===== src/rtl/mem_pkg.sv =====
// Shared encodings for the wait-state memory: access sizes, controller states
// and the data word width.
package mem_pkg;

  localparam int WORD_W = 32;

  localparam logic [1:0] SIZE_BYTE = 2'b00;
  localparam logic [1:0] SIZE_HALF = 2'b01;
  localparam logic [1:0] SIZE_WORD = 2'b10;

  typedef enum logic [1:0] {
    IDLE,
    WAIT,
    ACCESS,
    RESP
  } state_e;

endpackage


===== src/rtl/mem_lane_align.sv =====
// Combinational byte-lane steering: merges store data into the old word,
// extracts and extends load data, and flags misaligned/reserved accesses.
module mem_lane_align
  import mem_pkg::*;
(
  input  logic [1:0]        size_i,
  input  logic [1:0]        lane_i,
  input  logic              signed_i,
  input  logic [WORD_W-1:0] old_word_i,
  input  logic [WORD_W-1:0] wdata_i,
  output logic [WORD_W-1:0] store_word_o,
  output logic [WORD_W-1:0] load_data_o,
  output logic              misaligned_o
);

  logic [1:0]        lane_eff;
  logic [3:0]        byte_we;
  logic [7:0]        wbyte;
  logic [WORD_W-1:0] shifted;

  always_comb begin
    // NOTE: every output of a combinational block gets a default first so no path infers a latch.
    lane_eff     = 2'b00;
    byte_we      = 4'b1111;
    wbyte        = 8'h00;
    store_word_o = old_word_i;
    misaligned_o = 1'b0;

    // Sub-word accesses are forced onto their natural boundary; size 11 acts as a word.
    case (size_i)
      SIZE_BYTE: begin
        lane_eff = lane_i;
        byte_we  = 4'b0001 << lane_i;
      end
      SIZE_HALF: begin
        lane_eff     = {lane_i[1], 1'b0};
        byte_we      = lane_i[1] ? 4'b1100 : 4'b0011;
        misaligned_o = lane_i[0];
      end
      SIZE_WORD: begin
        misaligned_o = (lane_i != 2'b00);
      end
      default: begin
        misaligned_o = 1'b1;
      end
    endcase

    for (int b = 0; b < 4; b++) begin
      case (size_i)
        SIZE_BYTE: wbyte = wdata_i[7:0];
        SIZE_HALF: wbyte = b[0] ? wdata_i[15:8] : wdata_i[7:0];
        default:   wbyte = wdata_i[b*8 +: 8];
      endcase
      store_word_o[b*8 +: 8] = byte_we[b] ? wbyte : old_word_i[b*8 +: 8];
    end

    shifted = old_word_i >> {lane_eff, 3'b000};
    case (size_i)
      SIZE_BYTE: load_data_o = {{24{signed_i & shifted[7]}}, shifted[7:0]};
      SIZE_HALF: load_data_o = {{16{signed_i & shifted[15]}}, shifted[15:0]};
      default:   load_data_o = old_word_i;
    endcase
  end

endmodule


===== src/rtl/wait_state_memory.sv =====
// Byte-addressable memory with a configurable number of wait states and a
// one-cycle response strobe. Define MEM_MISALIGN_CHECK_EN to fault misaligned accesses.
module wait_state_memory
  import mem_pkg::*;
#(
  parameter int DEPTH       = 64,
  parameter int ADDR_W      = 32,
  parameter int WAIT_CYCLES = 0
) (
  input  logic              clk,
  input  logic              reset,
  input  logic              req_valid,
  output logic              req_ready,
  input  logic              req_we,
  input  logic [1:0]        req_size,
  input  logic              req_signed,
  input  logic [ADDR_W-1:0] req_addr,
  input  logic [WORD_W-1:0] req_wdata,
  output logic              rsp_valid,
  output logic [WORD_W-1:0] rsp_rdata,
  output logic              rsp_err
);

  localparam int IDX_W = $clog2(DEPTH);
  localparam int CNT_W = 8;

  state_e            state_q, state_d;
  logic [CNT_W-1:0]  cnt_q, cnt_d;
  logic              we_q;
  logic [1:0]        size_q;
  logic              signed_q;
  logic [IDX_W+1:0]  addr_q;
  logic [WORD_W-1:0] wdata_q;
  logic [WORD_W-1:0] rsp_rdata_q, rsp_rdata_d;
  logic              rsp_err_q, rsp_err_d;
  logic              capture;
  logic              mem_we;
  logic [WORD_W-1:0] mem_q [DEPTH];

  logic [IDX_W-1:0]  word_idx;
  logic [WORD_W-1:0] old_word;
  logic [WORD_W-1:0] store_word;
  logic [WORD_W-1:0] load_data;
  logic              misaligned;
  logic              fault;

  // Upper address bits are ignored so accesses wrap modulo DEPTH*4.
  if (ADDR_W > IDX_W + 2) begin : g_addr_hi
    logic unused_addr_hi;
    assign unused_addr_hi = ^req_addr[ADDR_W-1:IDX_W+2];
  end

  assign word_idx = addr_q[IDX_W+1:2];
  assign old_word = mem_q[word_idx];

  mem_lane_align u_align (
    .size_i       (size_q),
    .lane_i       (addr_q[1:0]),
    .signed_i     (signed_q),
    .old_word_i   (old_word),
    .wdata_i      (wdata_q),
    .store_word_o (store_word),
    .load_data_o  (load_data),
    .misaligned_o (misaligned)
  );

`ifdef MEM_MISALIGN_CHECK_EN
  assign fault = misaligned;
`else
  logic unused_misaligned;
  assign unused_misaligned = misaligned;
  assign fault             = 1'b0;
`endif

  always_comb begin
    state_d     = state_q;
    cnt_d       = cnt_q;
    rsp_rdata_d = rsp_rdata_q;
    rsp_err_d   = rsp_err_q;
    capture     = 1'b0;
    mem_we      = 1'b0;

    case (state_q)
      IDLE: begin
        if (req_valid) begin
          capture = 1'b1;
          if (WAIT_CYCLES == 0) begin
            state_d = ACCESS;
          end else begin
            state_d = WAIT;
            cnt_d   = CNT_W'(WAIT_CYCLES - 1);
          end
        end
      end
      WAIT: begin
        if (cnt_q == '0) state_d = ACCESS;
        else             cnt_d   = cnt_q - CNT_W'(1);
      end
      ACCESS: begin
        mem_we      = we_q & ~fault;
        rsp_rdata_d = (we_q | fault) ? '0 : load_data;
        rsp_err_d   = fault;
        state_d     = RESP;
      end
      RESP: begin
        state_d = IDLE;
      end
      default: begin
        state_d = IDLE;
      end
    endcase
  end

  // NOTE: sequential state uses non-blocking assignments so every flop samples pre-edge values.
  always_ff @(posedge clk) begin
    if (reset) begin
      state_q     <= IDLE;
      cnt_q       <= '0;
      we_q        <= 1'b0;
      size_q      <= SIZE_BYTE;
      signed_q    <= 1'b0;
      addr_q      <= '0;
      wdata_q     <= '0;
      rsp_rdata_q <= '0;
      rsp_err_q   <= 1'b0;
    end else begin
      state_q     <= state_d;
      cnt_q       <= cnt_d;
      rsp_rdata_q <= rsp_rdata_d;
      rsp_err_q   <= rsp_err_d;
      if (capture) begin
        we_q     <= req_we;
        size_q   <= req_size;
        signed_q <= req_signed;
        addr_q   <= req_addr[IDX_W+1:0];
        wdata_q  <= req_wdata;
      end
    end
  end

  // NOTE: the array is cleared by reset, so it is built from flops rather than a RAM macro.
  always_ff @(posedge clk) begin
    if (reset) begin
      for (int i = 0; i < DEPTH; i++) mem_q[i] <= '0;
    end else if (mem_we) begin
      mem_q[word_idx] <= store_word;
    end
  end

  assign req_ready = (state_q == IDLE);
  assign rsp_valid = (state_q == RESP);
  assign rsp_rdata = rsp_rdata_q;
  assign rsp_err   = rsp_err_q;

endmodule


===== config.mk =====
export PLATFORM = ihp-sg13g2
export DESIGN_NAME = wait_state_memory
export DESIGN_NICKNAME = d
export VERILOG_FILES = /design/src/rtl/mem_pkg.sv /design/src/rtl/mem_lane_align.sv /design/src/rtl/wait_state_memory.sv
export SDC_FILE = /design/constraint.sdc
export NUM_CORES = 2
export LEC_CHECK = 0
export BUFFER_PORTS_ARGS = -buffer_cell sg13g2_buf_2
export CAP_MARGIN = 20
export CORE_ASPECT_RATIO = 1.1
export CORE_MARGIN = 20
export CORE_UTILIZATION = 45
export DETAILED_ROUTE_END_ITERATION = 12
export GPL_TIMING_DRIVEN = 0
export PLACE_DENSITY = 0.61
export SLEW_MARGIN = 20
export SYNTH_ARGS = -nofsm -noshare
export SYNTH_HDL_FRONTEND = slang
export SYNTH_SLANG_ARGS = --single-unit

===== constraint.sdc =====
create_clock -name clk -period 2.2 [get_ports clk]
set_clock_uncertainty 0.05 [all_clocks]
set_input_delay 0.44 -clock clk [delete_from_list [all_inputs] [get_ports clk]]
set_output_delay 0.44 -clock clk [all_outputs]
set_load 0.05 [all_outputs]

==> flow_metrics.env <==
export IMPL_outcome="complete, but fails checks"
export IMPL_violations="max-fanout violations, negative setup slack"
export IMPL_crit_family="buffers and inverters"
export IMPL_avgRoutedWirePerCell_um=66.4
export IMPL_cp_data_arrival_time_ns=3.58
export IMPL_clock_fmax_ghz=0.303
export IMPL_drt_initial_drc_count=13200
export IMPL_clkSinkCount=2140
export IMPL_grt_pass1_vias=91700
export IMPL_power_frac_clock_pct=36.7
export IMPL_drv_cap=0
export IMPL_cp_common_cell="buf_16"
export IMPL_tritoncts="done"
export IMPL_synth_area_um2=198000
export IMPL_insertion_delay_ns=0.50
export IMPL_fin_crit_ns=3.30
export IMPL_relSlewSlack_pct=69.7
export IMPL_setup_viol=2095
export IMPL_worstSetupPathDepth=19
export IMPL_synth_area_per_cell_um2=22.3
export IMPL_rows=183
export IMPL_rr_worst_depth=19
export IMPL_rr_endpoint="mem_q[62][1]"
export IMPL_hold_depth=3
export IMPL_rsz0062_at_grt="yes"
export IMPL_drive_gt1_share_pct=15.3
export IMPL_synthFlopType="dfrbpq_1"
export IMPL_viasPerCell=7.63
export IMPL_ir_drop_uv=25700
export IMPL_overflow=0
export IMPL_postLayoutCellArea_um2=261000
export IMPL_dieArea_um2=495000
export IMPL_clk_pin_slew_worst_paths_ns=0.03
export IMPL_first_pass_iters=5
export IMPL_crit_chain="buf_8 > buf_1 > buf_16 > buf_16 > buf_16 > buf_16 > buf_1 > buf_8 > buf_4 > mux4_1 > mux4_1 > nand2_1 > a21oi_1 > a21oi_2 > mux2_1 > buf_2 > buf_4 > buf_1 > o21ai_1"
export IMPL_start_kind="register"
export IMPL_hold_path_end="size_q[0]"
export IMPL_netlist_instances=8869
export IMPL_placed_area_um2=224000
export IMPL_io_buffers=80
export IMPL_coreArea_um2=438000
export IMPL_grt_max_degree=17
export IMPL_layoutNonFillerInstCount=13100
export IMPL_cts_inserted_buffers=349
export IMPL_via_count=100000
export IMPL_critPathMaxStageDelay_ns=0.41
export IMPL_layout_nets=13100
export IMPL_wirelength_mm=872
export IMPL_hold_start="req_size[0]"
export IMPL_dp_cells=12200
export IMPL_slew_violations=0
export IMPL_crit_fanout=8
export IMPL_combPwrFrac_pct=13.5
export IMPL_setup_ws_ns=-1.10
export IMPL_crit_type="register to register"
export IMPL_gp_congestion=0.641
export IMPL_dp_hpwl_mm=701
export IMPL_swShare_pct=19.8
export IMPL_die_y_um=736
export IMPL_n_tap_cell=0
export IMPL_wl_metal4_mm=148
export IMPL_yosysUniqueCellTypes=43
export IMPL_cts_root_buf="buf_16"
export IMPL_cp_slowest_cell="mux4_1"
export IMPL_internal_power_mw=85.1
export IMPL_boundaryPins=106
export IMPL_ys_seq_area_share_pct=52.9
export IMPL_drc=0
export IMPL_min_path_type="primary input to register"
export IMPL_p_per_area_nw_per_um2=407
export IMPL_grt_util_all_layers_pct=21.7
export IMPL_antenna_found_initial=22
export IMPL_crit_buf_inv=12
export IMPL_end_kind="register"
export IMPL_area_delta_synth_final_pct=31.4
export IMPL_route_metal3_wl_mm=364
export IMPL_tightest_slew_ns=0.761
export IMPL_htree_levels=6
export IMPL_p_switching_mw=21.0
export IMPL_ys_ff_latch=2140
export IMPL_grt_pass1_wl_mm=1090
export IMPL_cts_path_max_buffers=4
export IMPL_p_leak_nw=13300
export IMPL_initial_utilization_pct=45.3
export IMPL_r2r_slack_ns=-1.10
export IMPL_final_util_pct=59.5
export IMPL_drv_fanout=2
export IMPL_yosys_warnings=1
export IMPL_wl_metal2_mm=336
export IMPL_seq_power_share_pct=49.8
export IMPL_die_w_um=673
export IMPL_crit_required_ns=2.48
export IMPL_timing_final_crit_share_pct=150
export IMPL_ant_nets=0
export IMPL_preCtsSetupSlack_ns=-4.61
export IMPL_finalHoldViolations=0
==> worst max path at each step <==
stage                                to  slack, ns
after global routing       rsp_rdata[8]      -1.22
after detailed placement  mem_q[29][20]      -4.61
final                      mem_q[62][1]      -1.10
after CTS                 mem_q[29][20]      -1.14
after floorplan           mem_q[10][19]       0.41
after global placement    mem_q[48][19]      -1.32
==> state kept, by name, indices dropped and copies added (netlist names), named ones only <==
signal / flops
mem_q: 2048
wdata_q: 32
addr_q: 8
we_q: 1
rsp_rdata: 32
cnt_q: 8
size_q: 2
signed_q: 1
state_q: 2
==> routing by layer <==
| metal | GRT usage [%] | part of all wire, % | up-vias |
|---|---|---|---|
| Metal2 | 44.0 | 39 | 49100 |
| Metal5 | 1.35 | 2.7 | - |
| Metal4 | 9.56 | 17 | 1039 |
| Metal3 | 33.5 | 42 | 8465 |
| Metal1 | - | - | 41400 |
==> power groups by stage <==
| stage | registers, mW | logic [mW] | clock network [mW] |
|---|---|---|---|
| CTS | 52.9 | 13.2 | 38.2 |
| floorplan | 53.3 | 5.87 | 0 |
| detailed placement | 53.3 | 11.2 | 0 |
| global placement | 53.3 | 9.69 | 0 |
| finish | 52.9 | 14.3 | 39.0 |
| global route | 52.8 | 14.3 | 39.7 |
==> layout make-up <==
| type | count | area (µm²) |
|---|---|---|
| clock inverter | 1 | 10.9 |
| buffer | 1196 | 20400 |
| inverter | 21 | 136 |
| tie | 2141 | 15500 |
| multi-input combinational | 5503 | 75900 |
| sequential | 2140 | 105000 |
| timing repair buffer | 1724 | 26200 |
| clock buffer | 385 | 17500 |
| antenna | 8 | 43.5 |
| fill | 21000 | 177000 |
==> cell usage in the layout, fill, tap and decap left out, types with 10 or more instances in the layout <==
cell           instances
buf_2                493
a21oi_2               27
nand4_1               10
mux2_2                20
nand2_1              223
buf_1               1342
mux4_1               610
dfrbpq_1            2138
nand3_1               27
a221oi_1              18
a22oi_1               47
nand2b_1              42
nor2b_1               16
nand3b_1            2050
or2_1                 10
nor3_1                25
buf_8                331
a21oi_1               72
buf_16               825
dlygate4sd3_1         41
tiehi               2140
inv_1                 15
nor2_1                60
and2_1                24
mux2_1                66
o21ai_1             2113
buf_4                273
==> cell usage after synthesis (4+ instances only) <==
library cell	n	share of area [%]
buf_2	304	1.4
nand3b_1	2050	13
nor2b_1	17	0.078
nand3_1	27	0.12
xnor2_1	4	0.029
and2_1	27	0.12
nor2_1	64	0.23
inv_1	15	0.041
o21ai_1	2113	9.7
nand4_1	10	0.055
buf_16	61	1.4
nor3_1	25	0.11
buf_4	218	1.6
or2_1	10	0.046
a21oi_1	81	0.37
a21oi_2	18	0.13
nor4_1	4	0.022
nand2b_1	43	0.20
dfrbpq_1	2140	53
nand2_1	226	0.83
buf_8	262	3.1
inv_2	4	0.015
a221oi_1	18	0.13
mux2_1	85	0.78
buf_1	358	1.3
mux4_1	610	12
a22oi_1	47	0.26
==> through the flow <==
step / hold slack (ns) / total power, mW / setup TNS [ns]
floorplan: 0.208 / 59.2 / 0
global placement: 0.225 / 63.0 / -1686.71
detailed placement: 0.233 / 64.4 / -7360.52
CTS: 0.000983 / 104 / -1928.24
global route: 0.00561 / 107 / -2047.59
finish: 0.153 / 106 / -1736.36
==> logic make-up (layout without fill, tap and decap cells) <==
family | after synthesis | after routing | synth area share, %
simple gates | 2524 | 2524 | 15.1
compound gates | 2278 | 2278 | 10.6
flops | 2140 | 2140 | 52.9
buf+inv | 1224 | 3327 | 8.88
mux | 696 | 696 | 12.5
xor+xnor | 5 | 5 | 0.0366
other cells | 2 | 2149 | 0.00732
==> worst reg2reg max path, stage delays in order, from the launching register on <==
cell      delay, ns
dfrbpq_2       0.18
buf_8          0.08
buf_1          0.14
buf_16         0.11
buf_16         0.07
buf_16         0.09
buf_16         0.10
buf_1          0.11
buf_8          0.11
buf_4          0.21
mux4_1         0.24
mux4_1         0.41
nand2_1        0.12
a21oi_1        0.12
a21oi_2        0.11
mux2_1         0.12
buf_2          0.10
buf_4          0.12
buf_1          0.37
o21ai_1        0.18
==> repair_timing <==
action	4_1_cts	5_1_grt
setup buffers	346	130
gates resized for setup	1290	196
pin swaps	124	66
hold endpoints to repair	44	0
hold buffers	41	0
setup endpoints to repair	2080	2080
(Power assumes the default switching activity.)
